==> src/rtl/sensor_frame_pkg.sv <==
// Shared constants and pointer helper for the sensor frame arbiter.
// Optional feature macro: SENSOR_FRAME_ARBITER_SEQ_TAG_EN (per-sensor sequence tags).
package sensor_frame_pkg;

    localparam int unsigned DATA_W = 16;
    localparam int unsigned IDX_W  = 5;
    localparam int unsigned SEQ_W  = 8;

    // Round-robin pointer advance with wrap at num-1.
    function automatic logic [IDX_W-1:0] ptr_inc(input logic [IDX_W-1:0] ptr,
                                                 input int unsigned      num);
        if (32'(ptr) + 32'd1 >= num) begin
            return '0;
        end
        return ptr + IDX_W'(1);
    endfunction

endpackage

==> src/rtl/sensor_frame_arbiter_if.sv <==
// Sample-capture and output-stream bundle of the sensor frame arbiter.
// m_seq_o exists only when SENSOR_FRAME_ARBITER_SEQ_TAG_EN is defined.
interface sensor_frame_arbiter_if #(
    parameter int unsigned SENSOR_NUM = 25
);
    import sensor_frame_pkg::*;

    logic [SENSOR_NUM-1:0]        wr_en_i;
    logic [SENSOR_NUM*DATA_W-1:0] wr_din_i;
    logic                         m_valid_o;
    logic                         m_ready_i;
    logic [DATA_W-1:0]            m_data_o;
    logic [IDX_W-1:0]             m_idx_o;
    logic                         m_last_o;
    logic [SENSOR_NUM-1:0]        ovf_o;
    logic                         ovf_clr_i;
`ifdef SENSOR_FRAME_ARBITER_SEQ_TAG_EN
    logic [SEQ_W-1:0]             m_seq_o;
`endif

    modport slave (
        input  wr_en_i, wr_din_i, m_ready_i, ovf_clr_i,
        output m_valid_o, m_data_o, m_idx_o, m_last_o, ovf_o
`ifdef SENSOR_FRAME_ARBITER_SEQ_TAG_EN
        , m_seq_o
`endif
    );

    modport master (
        output wr_en_i, wr_din_i, m_ready_i, ovf_clr_i,
        input  m_valid_o, m_data_o, m_idx_o, m_last_o, ovf_o
`ifdef SENSOR_FRAME_ARBITER_SEQ_TAG_EN
        , m_seq_o
`endif
    );

endinterface

==> src/rtl/rr_arbiter.sv <==
// Combinational round-robin search: first set request at or above i_ptr, wrapping to 0.
module rr_arbiter
    import sensor_frame_pkg::*;
#(
    parameter int unsigned SENSOR_NUM = 25
) (
    input  logic [SENSOR_NUM-1:0] i_req,
    input  logic [IDX_W-1:0]      i_ptr,
    output logic                  o_gnt_vld,
    output logic [IDX_W-1:0]      o_gnt_idx
);

    int unsigned      w_pos;
    logic [IDX_W-1:0] w_sel;

    always_comb begin
        o_gnt_vld = 1'b0;
        o_gnt_idx = '0;
        w_pos     = 0;
        w_sel     = '0;
        for (int unsigned off = 0; off < SENSOR_NUM; off++) begin
            w_pos = 32'(i_ptr) + off;
            if (w_pos >= SENSOR_NUM) begin
                w_pos = w_pos - SENSOR_NUM;
            end
            w_sel = IDX_W'(w_pos);
            if (!o_gnt_vld && i_req[w_sel]) begin
                o_gnt_vld = 1'b1;
                o_gnt_idx = w_sel;
            end
        end
    end

endmodule

==> src/rtl/sensor_frame_arbiter.sv <==
// Serialises per-sensor sample strobes onto one valid/ready stream, round-robin, with overwrite flags.
// Define SENSOR_FRAME_ARBITER_SEQ_TAG_EN to add per-sensor 8-bit sequence tags on m_seq_o.
module sensor_frame_arbiter
    import sensor_frame_pkg::*;
#(
    parameter int unsigned SENSOR_NUM = 25
) (
    input  logic                  sys_clk_i,
    input  logic                  rst_n_i,
    sensor_frame_arbiter_if.slave bus
);

    logic [DATA_W-1:0]     r_hold [SENSOR_NUM];
    logic [SENSOR_NUM-1:0] r_pend;
    logic [SENSOR_NUM-1:0] r_ovf;
    logic [IDX_W-1:0]      r_ptr;
    logic                  r_valid;
    logic [DATA_W-1:0]     r_data;
    logic [IDX_W-1:0]      r_idx;
    logic                  r_last;

    logic                  w_free;
    logic                  w_gnt_vld;
    logic                  w_grant;
    logic [IDX_W-1:0]      w_gnt_idx;
    logic [SENSOR_NUM-1:0] w_gnt_vec;
    logic [SENSOR_NUM-1:0] w_pend_left;

    assign w_free      = !r_valid || bus.m_ready_i;
    assign w_grant     = w_free && w_gnt_vld;
    assign w_gnt_vec   = w_grant ? (SENSOR_NUM'(1) << w_gnt_idx) : '0;
    assign w_pend_left = r_pend & ~w_gnt_vec;

    rr_arbiter #(
        .SENSOR_NUM (SENSOR_NUM)
    ) u_rr_arbiter (
        .i_req     (r_pend),
        .i_ptr     (r_ptr),
        .o_gnt_vld (w_gnt_vld),
        .o_gnt_idx (w_gnt_idx)
    );

    // Holding registers: a sensor being granted this cycle may re-strobe without flagging overflow.
    always_ff @(posedge sys_clk_i or negedge rst_n_i) begin
        if (!rst_n_i) begin
            r_pend <= '0;
            r_ovf  <= '0;
            for (int unsigned k = 0; k < SENSOR_NUM; k++) begin
                r_hold[k] <= '0;
            end
        end else begin
            r_pend <= w_pend_left | bus.wr_en_i;
            r_ovf  <= (bus.ovf_clr_i ? '0 : r_ovf) | (bus.wr_en_i & w_pend_left);
            for (int unsigned k = 0; k < SENSOR_NUM; k++) begin
                if (bus.wr_en_i[k]) begin
                    r_hold[k] <= bus.wr_din_i[k*DATA_W +: DATA_W];
                end
            end
        end
    end

    // Single output stage; loads only when empty or being drained.
    always_ff @(posedge sys_clk_i or negedge rst_n_i) begin
        if (!rst_n_i) begin
            r_valid <= 1'b0;
            r_data  <= '0;
            r_idx   <= '0;
            r_last  <= 1'b0;
            r_ptr   <= '0;
        end else if (w_free) begin
            if (w_gnt_vld) begin
                r_valid <= 1'b1;
                r_data  <= r_hold[w_gnt_idx];
                r_idx   <= w_gnt_idx;
                r_last  <= (w_pend_left == '0) && (bus.wr_en_i == '0);
                r_ptr   <= ptr_inc(w_gnt_idx, SENSOR_NUM);
            end else begin
                r_valid <= 1'b0;
            end
        end
    end

    assign bus.m_valid_o = r_valid;
    assign bus.m_data_o  = r_data;
    assign bus.m_idx_o   = r_idx;
    assign bus.m_last_o  = r_last;
    assign bus.ovf_o     = r_ovf;

`ifdef SENSOR_FRAME_ARBITER_SEQ_TAG_EN
    logic [SEQ_W-1:0] r_seq_cnt  [SENSOR_NUM];
    logic [SEQ_W-1:0] r_hold_seq [SENSOR_NUM];
    logic [SEQ_W-1:0] r_seq;

    // Tag each sample with the count of strobes seen before it on that sensor.
    always_ff @(posedge sys_clk_i or negedge rst_n_i) begin
        if (!rst_n_i) begin
            r_seq <= '0;
            for (int unsigned k = 0; k < SENSOR_NUM; k++) begin
                r_seq_cnt[k]  <= '0;
                r_hold_seq[k] <= '0;
            end
        end else begin
            if (w_grant) begin
                r_seq <= r_hold_seq[w_gnt_idx];
            end
            for (int unsigned k = 0; k < SENSOR_NUM; k++) begin
                if (bus.wr_en_i[k]) begin
                    r_hold_seq[k] <= r_seq_cnt[k];
                    r_seq_cnt[k]  <= r_seq_cnt[k] + SEQ_W'(1);
                end
            end
        end
    end

    assign bus.m_seq_o = r_seq;
`endif

endmodule

==> src/flat_wrapper.sv <==
// flat-port wrapper written by rule: the top's interface ports become plain ports
module sensor_frame_arbiter_flat import sensor_frame_pkg::*;
#(
    parameter int unsigned SENSOR_NUM = 25
)
  (sys_clk_i, rst_n_i, bus_wr_en_i, bus_wr_din_i, bus_m_ready_i, bus_ovf_clr_i, bus_m_valid_o, bus_m_data_o, bus_m_idx_o, bus_m_last_o, bus_ovf_o);
  sensor_frame_arbiter_if #(.SENSOR_NUM(SENSOR_NUM)) bus_i ();
  input  logic sys_clk_i;
  input  logic rst_n_i;
  input wire logic [$bits(bus_i.wr_en_i)-1:0] bus_wr_en_i;
  input wire logic [$bits(bus_i.wr_din_i)-1:0] bus_wr_din_i;
  input wire logic [$bits(bus_i.m_ready_i)-1:0] bus_m_ready_i;
  input wire logic [$bits(bus_i.ovf_clr_i)-1:0] bus_ovf_clr_i;
  output wire logic [$bits(bus_i.m_valid_o)-1:0] bus_m_valid_o;
  output wire logic [$bits(bus_i.m_data_o)-1:0] bus_m_data_o;
  output wire logic [$bits(bus_i.m_idx_o)-1:0] bus_m_idx_o;
  output wire logic [$bits(bus_i.m_last_o)-1:0] bus_m_last_o;
  output wire logic [$bits(bus_i.ovf_o)-1:0] bus_ovf_o;
  assign bus_i.wr_en_i = bus_wr_en_i;
  assign bus_i.wr_din_i = bus_wr_din_i;
  assign bus_i.m_ready_i = bus_m_ready_i;
  assign bus_i.ovf_clr_i = bus_ovf_clr_i;
  assign bus_m_valid_o = bus_i.m_valid_o;
  assign bus_m_data_o = bus_i.m_data_o;
  assign bus_m_idx_o = bus_i.m_idx_o;
  assign bus_m_last_o = bus_i.m_last_o;
  assign bus_ovf_o = bus_i.ovf_o;
  sensor_frame_arbiter #(.SENSOR_NUM(SENSOR_NUM)) u_core (.sys_clk_i(sys_clk_i), .rst_n_i(rst_n_i), .bus(bus_i));
endmodule
==> config.mk <==
export PLATFORM = asap7
export DESIGN_NAME = sensor_frame_arbiter_flat
export DESIGN_NICKNAME = d
export VERILOG_FILES = /design/src/rtl/sensor_frame_pkg.sv /design/src/rtl/sensor_frame_arbiter_if.sv /design/src/rtl/rr_arbiter.sv /design/src/rtl/sensor_frame_arbiter.sv /design/src/flat_wrapper.sv
export SDC_FILE = /design/constraint.sdc
export NUM_CORES = 1
export LEC_CHECK = 0
export BUFFER_PORTS_ARGS = -buffer_cell BUFx2_ASAP7_75t_R
export CAP_MARGIN = 10
export CORE_MARGIN = 1
export CORE_UTILIZATION = 50
export CORNER = BC
export CTS_CLUSTER_DIAMETER = 20
export DETAILED_ROUTE_END_ITERATION = 10
export PLACE_DENSITY = 0.71
export SYNTH_ARGS = -nofsm -noshare
export SYNTH_HDL_FRONTEND = slang
export SYNTH_SLANG_ARGS = --single-unit
==> constraint.sdc <==
# times in ps, capacitances in fF
create_clock -name sys_clk_i -period 1580 [get_ports sys_clk_i]
set_input_delay 237 -clock sys_clk_i [delete_from_list [all_inputs] [get_ports sys_clk_i]]
set_output_delay 237 -clock sys_clk_i [all_outputs]
set_load 2 [all_outputs]
==> results of run 1 <==
## cells in the final DEF, fill, tap and decap left out, drive strengths merged, types with 21 or more instances in the layout
master and n:
DFFASRHQN 478, AND5 29, OA211 193, OA21 193
OA22 25, BUF 551, OR3 201, AND3 217
OR2 30, AO21 645, INV 216, TIEHI 478
AND4 99, OAI22 73, AO221 83, OR4 69
AO32 81, XNOR2 30, AOI22 21, AO22 44
NOR2 372, NAND2 258, AOI21 46, AOI211 36
AND2 282, OAI21 59
## through the flow
stage	util (%)	worst slack [ps]	instances	cell area [µm²]
2_1_floorplan	-	1017	4811	576.2
3_3_place_gp	53.61	645.2	5222	592.2
3_5_place_dp	53.64	632.3	5224	592.6
4_1_cts	54.48	626.8	5264	601.8
5_1_grt	54.48	565.1	5264	601.8
6_report	54.48	567.1	5264	601.8
## layout make-up
cell class,instances,area (µm²)
clock buffer,27,7.596
clock inverter,13,1.618
fill,5991,502.9
inverter,205,9.069
multi-input combinational,3231,332.9
sequential,478,181.2
tap,308,8.981
tie,478,20.91
timing repair buffer,524,39.56
## cell usage after synthesis (98+ instances only)
| cell | count | share of area (%) |
|---|---|---|
| BUFx2 | 349 | 4.6 |
| OA211x2 | 193 | 4.1 |
| INVx1 | 201 | 1.6 |
| AND2x2 | 282 | 4.4 |
| AND4x1 | 98 | 1.8 |
| AO21x1 | 645 | 10 |
| DFFASRHQNx1 | 478 | 33 |
| NAND2x1 | 254 | 4.0 |
| OR3x1 | 200 | 3.2 |
| AND3x1 | 215 | 3.4 |
| OA21x2 | 193 | 3.5 |
| NOR2x1 | 372 | 5.9 |
## final timing paths
path	startpoint	to	cells after the start
min reg2reg	u_core.bus.ovf_o[20]$_DFF_PN0_	u_core.bus.ovf_o[20]$_DFF_PN0_	1
min in group asynchronous	rst_n_i	u_core.r_hold[353]$_DFFE_PN0P_	1
max	u_core.r_ptr[1]$_DFFE_PN0P_	u_core.bus.m_data_o[10]$_DFFE_PN0P_	21
max in group asynchronous	rst_n_i	u_core.r_hold[152]$_DFFE_PN0P_	3
min	u_core.bus.ovf_o[20]$_DFF_PN0_	u_core.bus.ovf_o[20]$_DFF_PN0_	1
max reg2reg	u_core.r_ptr[1]$_DFFE_PN0P_	u_core.bus.m_data_o[10]$_DFFE_PN0P_	21
## registers in the layout, indices dropped and copies added, names as in the netlist
register	count
u_core.bus.m_data_o	16
u_core.bus.m_idx_o	5
u_core.bus.m_last_o	1
u_core.bus.m_valid_o	1
u_core.bus.ovf_o	25
u_core.r_hold	400
u_core.r_pend	25
u_core.r_ptr	5
## kinds of logic (layout without fill, tap and decap cells)
family	count (synthesis)	count (layout)	synth area share [%]
adder cells (fa/ha/maj)	4	4	0.09452
other	1	478	0.007876
buffers and inverters	624	769	7.420
XOR/XNOR	34	34	0.9819
AO/OA/AOI/OAI	1597	1597	32.61
AND/OR/NAND/NOR	1596	1596	26.26
flip-flops	478	478	32.63
## metal layers
layer	routed length (µm)	GRT usage, %	up-vias
M7	28	0.2016	-
M6	39	0.02997	10
M2	5516	39.01	27010
M4	3885	9.098	1097
M5	1457	7.552	54
M3	9895	38.77	6325
M1	-	-	16550
==> insert_results.sql, run 1 <==
INSERT INTO impl_metrics (metric_group, metric, value, unit) VALUES
('grt', 'grt_max_degree', '131', ''),
('sta', 'fin_setup_tns', '0', 'ps'),
('sta', 'rsz0062_at_grt', 'no', ''),
('clock_network', 'clock_sink_count', '478', ''),
('yosys', 'ys_types', '52', ''),
('yosys', 'yosysSeqAreaShare', '32.63', '%'),
('worst_setup_path', 'cp_slowest_cell', 'DFFASRHQNx1', ''),
('clock_network', 'root_buffer', 'BUFx8', ''),
('routing', 'via_count', '51050', ''),
('clock_network', 'clkLatencyLatePin', '77', 'ps'),
('yosys', 'ffs_w_async_s_r_synth', '100.0', '%'),
('placement', 'dp_hpwl', '14760', 'µm'),
('clock_network', 'cts_made_buffers', '22', ''),
('die', 'die_w', '35.33', 'µm'),
('run', 'maxCapViolCount', '0', ''),
('worst_setup_path', 'timing.critical_path.buf_inv', '4', ''),
('worst_setup_path', 'worstSetupStartpointType', 'flip-flop', ''),
('worst_setup_path', 'crit_required', '1647', 'ps'),
('finish', 'layout-drive-gt1-share', '28.77', '%'),
('sta', 'final.setup_skew', '11.07', 'ps'),
('status', 'failed_checks', 'slew limit', ''),
('clock_network', 'cts_tree', 'built', ''),
('routing', 'routed_wirelength', '20820', 'µm'),
('clock_network', 'cts_hold_buffers', '0', ''),
('worst_setup_path', 'critical_path.endpoint_type', 'flip-flop', ''),
('sta', 'final.min_clock_period', '1013', 'ps'),
('grt', 'groute.usage.overall', '19.21', '%'),
('yosys', 'postSynthRegisterBits', '478', ''),
('routing', 'drtAntennaViolNets', '0', ''),
('yosys', 'synth_top_flop_cell', 'DFFASRHQNx1', ''),
('yosys', 'synth.cell_area', '555.3', 'µm²'),
('worst_setup_path', 'cp_cell_sequence', 'BUFx3 > BUFx3 > NOR2x1 > OA21x2 > OR3x1 > OA22x2 > AO221x1 > OAI21x1 > AND3x2 > AND3x2 > AND5x1 > AND4x1 > OR5x1 > OAI21x1 > BUFx6f > NAND2x2 > BUFx3 > OA222x2 > AOI22x1 > AO32x1 > AO221x1', ''),
('grt', 'grt_overflow_total', '0', ''),
('yosys', 'ys.warnings.count', '1', ''),
('routing', 'vias_per_cell', '9.698', ''),
('routing', 'firstDrtPassIters', '4', ''),
('sta', 'hold_viol_final', '0', ''),
('finish', 'design.final.nets', '5369', ''),
('sta', 'timing.final.setup_violations', '0', ''),
('grt', 'first_pass_grt_wire_length', '28520', 'µm'),
('die', 'floorplan.die_area', '1248', 'µm²'),
('worst_setup_path', 'critPathMaxStageDelay', '97', 'ps'),
('status', 'result_of_the_run', 'finished with violations', ''),
('worst_setup_path', 'worstSetupPathType', 'reg -> reg', ''),
('finish', 'insertedDiodeCount', '0', ''),
('clock_network', 'cts_max_path_buffers', '3', ''),
('sta', 'hold_slack', '38.09', 'ps'),
('clock_network', 'clk_pin_slew', '21', 'ps'),
('placement', 'gpl.final_weighted_congestion', '0.7064', ''),
('yosys', 'synthesis.area_per_instance', '0.1281', 'µm²'),
('die', 'die_h', '35.33', 'µm'),
('worst_setup_path', 'path_max_fanout', '85', ''),
('clock_network', 'clock_tree.htree_level_count', '1', ''),
('yosys', 'synth_cells', '4334', ''),
('sta', 'least_margin_pin_slew', '505.7', 'ps'),
('routing', 'detailedRoute.firstIterationViolations', '2066', ''),
('worst_setup_path', 'data_arrival_at_the_endpoint_of_the_critical_path', '1080', 'ps'),
('sta', 'timing_max_transition_violations_final', '105', ''),
('clock_network', 'ctsResizeCount', '0', ''),
('routing', 'routed_wire_length_per_instance', '3.956', 'µm'),
('worst_setup_path', 'cp_common_cell', 'BUFx3', ''),
('die', 'num_rows', '123', ''),
('die', 'coreArea', '1105', 'µm²'),
('sta', 'worst_slew_margin_rel', '-58.03', '%'),
('routing', 'drc_errors', '0', ''),
('placement', 'i_o_buffers', '476', ''),
('sta', 'max_freq', '0.9872', 'GHz'),
('sta', 'period_share', '64.11', '%'),
('clock_network', 'postCtsSetupBuffers', '0', ''),
('finish', 'areaGrowthSynthToFinish', '8.370', '%'),
('min_path', 'holdCritPathClass', 'reg -> reg', ''),
('die', 'start_util', '50.27', '%'),
('die', 'pin_count', '477', ''),
('grt', 'number_of_global_route_vias_before_repair', '42330', ''),
('worst_setup_path', 'worst_path_dominant_cell_family', 'simple AND/OR/NAND/NOR gates', ''),
('worst_setup_path', 'regToRegSetupSlack', '567', 'ps');
Power of run 1 is not shown: default switching activity piles up to over one toggle a cycle in this logic, so the estimate is an artifact.
==> run 2, diff against run 1 <==
--- a/config.mk
+++ b/config.mk
@@ -12,7 +12,7 @@
 export CORNER = BC
 export CTS_CLUSTER_DIAMETER = 20
 export DETAILED_ROUTE_END_ITERATION = 10
-export PLACE_DENSITY = 0.71
+export PLACE_DENSITY = 0.74
 export SYNTH_ARGS = -nofsm -noshare
 export SYNTH_HDL_FRONTEND = slang
 export SYNTH_SLANG_ARGS = --single-unit
==> constraint.sdc (replaced) <==
# times in ps, capacitances in fF
create_clock -name sys_clk_i -period 815 [get_ports sys_clk_i]
set_input_delay 122.25 -clock sys_clk_i [delete_from_list [all_inputs] [get_ports sys_clk_i]]
set_output_delay 122.25 -clock sys_clk_i [all_outputs]
set_load 2 [all_outputs]
==> run 2 against run 1 <==
  * The flow finishes with violations (setup timing)
  * Critical endpoint is now u_core.bus.m_data_o[13]$_DFFE_PN0P_
  * Die area is the same
  * Clock skew down 1.2 ps
  * First-iteration DRC count up 2.6%
  * Count of clock-buffer cells in the layout rose by 4
  * Final cell count grew 1.5%
  * Highest routed layer unchanged
  * Via count increased by 1.2%
==> insert_results.sql, run 2 (synthesized netlist as in run 1, its figures left out) <==
INSERT INTO impl_metrics (metric_group, metric, value, unit) VALUES
('routing', 'drc_errors', '0', ''),
('clock_network', 'clock_tree.htree_level_count', '1', ''),
('status', 'result_of_the_run', 'finished with violations', ''),
('die', 'coreArea', '1105', 'µm²'),
('worst_setup_path', 'r2r-start', 'u_core.r_ptr[4]$_DFFE_PN0P_', ''),
('sta', 'least_margin_pin_slew', '310.6', 'ps'),
('worst_setup_path', 'critical_path.endpoint_type', 'flip-flop', ''),
('sta', 'period_share', '101.6', '%'),
('finish', 'mostFrequentLayoutCells', 'AO21x1, DFFASRHQNx1, TIEHIx1', ''),
('run', 'maxCapViolCount', '0', ''),
('finish', 'biggest_register', 'u_core.r_hold', ''),
('sta', 'max_freq', '1.207', 'GHz'),
('die', 'pin_count', '477', ''),
('worst_setup_path', 'worstRegToRegCells', '19', ''),
('finish', 'final_cell_area', '609.9', 'µm²'),
('worst_setup_path', 'data_arrival_at_the_endpoint_of_the_critical_path', '893', 'ps'),
('finish', 'layout-drive-gt1-share', '29.89', '%'),
('grt', 'groute.usage.overall', '19.49', '%'),
('worst_setup_path', 'worstSetupStartpoint', 'u_core.r_ptr[4]$_DFFE_PN0P_', ''),
('placement', 'gpl.final_weighted_congestion', '0.7461', ''),
('clock_network', 'clock_sink_count', '478', ''),
('grt', 'number_of_global_route_vias_before_repair', '43630', ''),
('worst_setup_path', 'worst_path_dominant_cell_family', 'simple AND/OR/NAND/NOR gates', ''),
('min_path', 'worst_hold_path.endpoint', 'u_core.bus.ovf_o[20]$_DFF_PN0_', ''),
('worst_setup_path', 'regToRegSetupSlack', '-13', 'ps'),
('clock_network', 'cts_tree', 'built', ''),
('finish', 'areaGrowthSynthToFinish', '9.825', '%'),
('finish', 'design.final.nets', '5450', ''),
('die', 'start_util', '50.27', '%'),
('clock_network', 'cts_hold_buffers', '0', ''),
('clock_network', 'root_buffer', 'BUFx8', ''),
('worst_setup_path', 'cp_common_cell', 'BUFx6f', ''),
('routing', 'firstDrtPassIters', '5', ''),
('grt', 'first_pass_grt_wire_length', '28950', 'µm'),
('worst_setup_path', 'cp_cell_sequence', 'BUFx6f > INVx3 > BUFx6f > AND2x2 > AO32x1 > AO221x1 > OAI21x1 > AND3x2 > AND3x2 > AND5x1 > AND4x1 > OR5x1 > OAI21x1 > BUFx6f > BUFx6f > OA211x2 > OR3x1 > AO32x1 > AO221x1', ''),
('min_path', 'holdCritPathClass', 'reg -> reg', ''),
('finish', 'layout_commonest_cell', 'AO21x1', ''),
('finish', 'largest_reg_flops', '400', ''),
('sta', 'final.min_clock_period', '828.2', 'ps'),
('sta', 'worst_slew_margin_rel', '2.929', '%'),
('worst_setup_path', 'critPathMaxStageDelay', '55', 'ps'),
('routing', 'drtAntennaViolNets', '0', ''),
('grt', 'grt_max_degree', '132', ''),
('sta', 'hold_viol_final', '0', ''),
('die', 'die_w', '35.33', 'µm'),
('status', 'failed_checks', 'setup timing', ''),
('die', 'floorplan.die_area', '1248', 'µm²'),
('placement', 'placement.cell_area', '600.8', 'µm²'),
('sta', 'timing_max_transition_violations_final', '0', ''),
('sta', 'final.setup_skew', '9.898', 'ps'),
('clock_network', 'cts_made_buffers', '22', ''),
('routing', 'routed_wirelength', '21110', 'µm'),
('die', 'die_h', '35.33', 'µm'),
('min_path', 'worstHoldStart', 'u_core.bus.ovf_o[20]$_DFF_PN0_', ''),
('worst_setup_path', 'path_max_fanout', '75', ''),
('sta', 'fin_setup_tns', '-60.35', 'ps'),
('sta', 'hold_slack', '37.72', 'ps'),
('worst_setup_path', 'crit_required', '880', 'ps'),
('worst_setup_path', 'worstSetupPathType', 'reg -> reg', ''),
('routing', 'via_count', '51690', ''),
('worst_setup_path', 'worstSetupStartpointType', 'flip-flop', ''),
('clock_network', 'clk_pin_slew', '15', 'ps'),
('die', 'num_rows', '123', ''),
('placement', 'dp_hpwl', '15600', 'µm'),
('clock_network', 'cts_max_path_buffers', '3', ''),
('sta', 'timing.final.setup_violations', '13', ''),
('clock_network', 'clkLatencyLatePin', '77', 'ps'),
('sta', 'rsz0062_at_grt', 'no', ''),
('min_path', 'worstHoldPathCells', '1', ''),
('sta', 'post-route-worst-setup-slack', '-13.22', 'ps'),
('routing', 'detailedRoute.firstIterationViolations', '2120', ''),
('clock_network', 'postCtsSetupBuffers', '0', ''),
('placement', 'i_o_buffers', '476', ''),
('finish', 'insertedDiodeCount', '0', ''),
('worst_setup_path', 'endpoint_of_the_lowest_slack_register_to_register_path', 'u_core.bus.m_data_o[13]$_DFFE_PN0P_', ''),
('routing', 'vias_per_cell', '9.673', ''),
('routing', 'routed_wire_length_per_instance', '3.950', 'µm'),
('worst_setup_path', 'timing.critical_path.buf_inv', '5', ''),
('grt', 'grt_overflow_total', '0', ''),
('worst_setup_path', 'cp_slowest_cell', 'AND3x2', ''),
('placement', 'placement.setup.worst_slack', '73.47', 'ps');
run 2: changes by cell type in the layout (fill, tap and decap cells not counted), sizes merged:
cell,change
INV,-4
CKINVDC,-2
BUF,+85
run 2: layout make-up:
cell class,instances,area (µm²)
multi-input combinational,3231,332.9
tap,308,8.981
tie,478,20.91
sequential,478,181.2
clock buffer,31,8.529
inverter,205,9.083
fill,5867,494.8
timing repair buffer,605,47.72
clock inverter,7,0.5832
run 2: worst max path at each step:
stage                                               end  slack [ps]  cells past startpoint
global route        u_core.bus.m_data_o[13]$_DFFE_PN0P_          11                     19
CTS                 u_core.bus.m_data_o[13]$_DFFE_PN0P_          67                     21
floorplan               u_core.bus.m_last_o$_DFFE_PN0P_         252                     21
finish              u_core.bus.m_data_o[13]$_DFFE_PN0P_         -13                     19
global placement    u_core.bus.m_data_o[13]$_DFFE_PN0P_          79                     21
detailed placement  u_core.bus.m_data_o[13]$_DFFE_PN0P_          73                     21
run 2: metal layers:
layer,vias up,wire [µm],track usage (%)
M6,12,86,0.2098
M1,16710,-,-
M2,27200,5364,38.96
M7,-,47,0.3853
M5,87,1489,7.622
M3,6445,9977,39.44
M4,1236,4142,9.546
run 2: per-stage QoR:
| stage | std cells | util [%] |
|---|---|---|
| finish | 5343 | 55.21 |
| detailed placement | 5305 | 54.38 |
| CTS | 5343 | 55.21 |
| global placement | 5305 | 54.38 |
| floorplan | 4811 | - |
| global route | 5343 | 55.21 |
run 2: what timing repair did:
item,CTS,global route
setup endpoints to repair,0,1
gates resized for setup,0,1
hold endpoints to repair,0,0
Power of run 2 is left out for the same reason.
==> run 3, diff against run 2 <==
--- a/config.mk
+++ b/config.mk
@@ -8,11 +8,11 @@
 export BUFFER_PORTS_ARGS = -buffer_cell BUFx2_ASAP7_75t_R
 export CAP_MARGIN = 10
 export CORE_MARGIN = 1
-export CORE_UTILIZATION = 50
+export CORE_UTILIZATION = 49
 export CORNER = BC
 export CTS_CLUSTER_DIAMETER = 20
 export DETAILED_ROUTE_END_ITERATION = 10
-export PLACE_DENSITY = 0.74
+export PLACE_DENSITY = 0.73
 export SYNTH_ARGS = -nofsm -noshare
 export SYNTH_HDL_FRONTEND = slang
 export SYNTH_SLANG_ARGS = --single-unit
==> run 3 against run 2 <==
  * Critical endpoint is now u_core.bus.m_data_o[7]$_DFFE_PN0P_
  * Non-clock buffer count decreased by 7
  * Critical path type unchanged
  * Fmax increased by 1.8%
  * Highest routed layer unchanged
  * Via count decreased by 0.95%
  * Clock skew decreased by 0.39 ps
  * Count of clock-buffer cells in the layout increased by 3
  * Sequential share of layout area about the same
  * Critical path depth unchanged
  * First-iteration DRC count decreased by 9.4%
  * Cell area about the same
  * Core utilization decreased by 0.99 points
  * Largest cell class unchanged
  * The flow now finishes without violations
==> insert_results.sql, run 3 (synthesized netlist as in run 1, its figures left out) <==
INSERT INTO impl_metrics (metric_group, metric, value, unit) VALUES
('sta', 'final.min_clock_period', '813.6', 'ps'),
('placement', 'dp_hpwl', '15330', 'µm'),
('grt', 'groute.usage.overall', '18.70', '%'),
('finish', 'layout-drive-gt1-share', '29.83', '%'),
('sta', 'timing_max_transition_violations_final', '0', ''),
('sta', 'hold_viol_final', '0', ''),
('clock_network', 'clock_tree.htree_level_count', '1', ''),
('finish', 'insertedDiodeCount', '0', ''),
('finish', 'layout_commonest_cell', 'AO21x1', ''),
('sta', 'timing.final.setup_violations', '0', ''),
('finish', 'areaGrowthSynthToFinish', '9.785', '%'),
('sta', 'fin_setup_tns', '0', 'ps'),
('clock_network', 'cts_hold_buffers', '0', ''),
('placement', 'i_o_buffers', '476', ''),
('die', 'num_rows', '124', ''),
('min_path', 'worstHoldPathCells', '1', ''),
('clock_network', 'clk_pin_slew', '20', 'ps'),
('finish', 'biggest_register', 'u_core.r_hold', ''),
('die', 'pin_count', '477', ''),
('routing', 'firstDrtPassIters', '6', ''),
('die', 'floorplan.die_area', '1272', 'µm²'),
('worst_setup_path', 'regToRegSetupSlack', '1', 'ps'),
('clock_network', 'root_buffer', 'BUFx8', ''),
('routing', 'routed.top_layer', 'M7', ''),
('die', 'start_util', '49.38', '%'),
('grt', 'first_pass_grt_wire_length', '28460', 'µm'),
('placement', 'gpl.final_weighted_congestion', '0.7354', ''),
('clock_network', 'clock_sink_count', '478', ''),
('worst_setup_path', 'path_max_fanout', '132', ''),
('routing', 'routed_wire_length_per_instance', '3.896', 'µm'),
('routing', 'detailroute.wirelength.m3', '9798', 'µm'),
('worst_setup_path', 'critical_path.endpoint_type', 'flip-flop', ''),
('sta', 'worst_slew_margin_rel', '15.73', '%'),
('routing', 'drtAntennaViolNets', '0', ''),
('die', 'coreArea', '1125', 'µm²'),
('grt', 'grt_overflow_total', '0', ''),
('routing', 'routedLengthm2', '5365', 'µm'),
('min_path', 'worst_hold_path.endpoint', 'u_core.bus.ovf_o[20]$_DFF_PN0_', ''),
('die', 'die_h', '35.66', 'µm'),
('worst_setup_path', 'worstSetupPathType', 'reg -> reg', ''),
('grt', 'number_of_global_route_vias_before_repair', '42800', ''),
('routing', 'wl_m4', '4183', 'µm'),
('sta', 'max_freq', '1.229', 'GHz'),
('min_path', 'holdCritPathClass', 'reg -> reg', ''),
('finish', 'design.final.nets', '5443', ''),
('worst_setup_path', 'r2r-start', 'u_core.r_ptr[0]$_DFFE_PN0P_', ''),
('routing', 'vias_per_cell', '9.587', ''),
('finish', 'largest_reg_flops', '400', ''),
('clock_network', 'clkLatencyLatePin', '77', 'ps'),
('sta', 'final.setup_skew', '9.505', 'ps'),
('die', 'die_w', '35.66', 'µm'),
('clock_network', 'cts_max_path_buffers', '3', ''),
('routing', 'routed_wirelength', '20800', 'µm'),
('status', 'result_of_the_run', 'completed', ''),
('worst_setup_path', 'endpoint_of_the_lowest_slack_register_to_register_path', 'u_core.bus.m_data_o[7]$_DFFE_PN0P_', ''),
('worst_setup_path', 'data_arrival_at_the_endpoint_of_the_critical_path', '880', 'ps'),
('sta', 'hold_slack', '38.17', 'ps'),
('grt', 'grt_max_degree', '133', ''),
('clock_network', 'cts_tree', 'built', ''),
('worst_setup_path', 'worstSetupStartpointType', 'flip-flop', ''),
('finish', 'mostFrequentLayoutCells', 'AO21x1, BUFx2, DFFASRHQNx1, TIEHIx1, NOR2x1', ''),
('worst_setup_path', 'crit_required', '881', 'ps'),
('routing', 'detailedRoute.firstIterationViolations', '1920', ''),
('run', 'maxCapViolCount', '0', ''),
('routing', 'drc_errors', '0', ''),
('sta', 'rsz0062_at_grt', 'no', ''),
('routing', 'via_count', '51190', ''),
('min_path', 'worstHoldStart', 'u_core.bus.ovf_o[20]$_DFF_PN0_', ''),
('sta', 'period_share', '99.83', '%'),
('worst_setup_path', 'worstRegToRegCells', '19', ''),
('sta', 'least_margin_pin_slew', '269.7', 'ps'),
('clock_network', 'cts_made_buffers', '22', '');
-- run 3: cell types whose count changed in the layout (fill, tap and decap cells not counted), sizes merged --
cell	before	now
BUF	636	632
INV	212	210
-- run 3: critical path, cell delays in order (launching register included) --
cell and delay, ps:
DFFASRHQNx1 56, BUFx24 34, AND2x2 64, NAND2x1 16, BUFx3 25, NAND2x1 23, OR3x1 30, OA33x2 29
OA211x2 32, AO21x1 17, AND4x1 44, AND4x1 36, AO221x1 28, OR5x1 43, OR3x2 40, BUFx6f 23
OA211x2 80, OR3x1 23, AO32x1 22, AO221x1 20
-- run 3: what timing repair did --
| action | CTS | global route |
|---|---|---|
| setup buffers | 0 | 5 |
| gates resized for setup | 0 | 1 |
| setup endpoints to repair | 0 | 7 |
-- run 3: cell type report --
class / instances / area (µm²)
fill: 6001 / 514.9
multi-input combinational: 3231 / 332.9
sequential: 478 / 181.2
timing repair buffer: 598 / 47.52
tie: 478 / 20.91
inverter: 205 / 9.069
tap: 311 / 9.069
clock buffer: 34 / 8.515
clock inverter: 5 / 0.4520
-- run 3: metal layers --
metal | GRT usage (%) | vias to the layer above
M2 | 37.93 | 26850
M7 | 0.2667 | -
M1 | - | 16700
M3 | 37.52 | 6443
M5 | 6.877 | 54
M4 | 9.415 | 1141
M6 | 0.05883 | 8
-- run 3: worst max path at each step --
stage / start / endpoint / slack, ps / cells past startpoint
floorplan: u_core.r_ptr[4]$_DFFE_PN0P_ / u_core.bus.m_last_o$_DFFE_PN0P_ / 252 / 21
global placement: u_core.r_ptr[2]$_DFFE_PN0P_ / u_core.bus.m_data_o[10]$_DFFE_PN0P_ / 86 / 21
detailed placement: u_core.r_ptr[2]$_DFFE_PN0P_ / u_core.bus.m_data_o[0]$_DFFE_PN0P_ / 78 / 20
CTS: u_core.r_ptr[2]$_DFFE_PN0P_ / u_core.bus.m_data_o[0]$_DFFE_PN0P_ / 72 / 20
global route: u_core.r_ptr[2]$_DFFE_PN0P_ / u_core.bus.m_data_o[15]$_DFFE_PN0P_ / 11 / 19
finish: u_core.r_ptr[0]$_DFFE_PN0P_ / u_core.bus.m_data_o[7]$_DFFE_PN0P_ / 1 / 19
-- run 3: per-stage QoR --
step | instances | instance area, µm² | setup WS (ps) | utilization [%]
4_1_cts | 5335 | 609.1 | 72.04 | 54.17
2_1_floorplan | 4811 | 576.2 | 252.4 | -
5_1_grt | 5340 | 609.7 | 11.16 | 54.22
3_5_place_dp | 5296 | 600.1 | 78.40 | 53.37
3_3_place_gp | 5296 | 600.1 | 86.43 | 53.37
6_report | 5340 | 609.7 | 1.367 | 54.22
Power of run 3 is left out for the same reason.
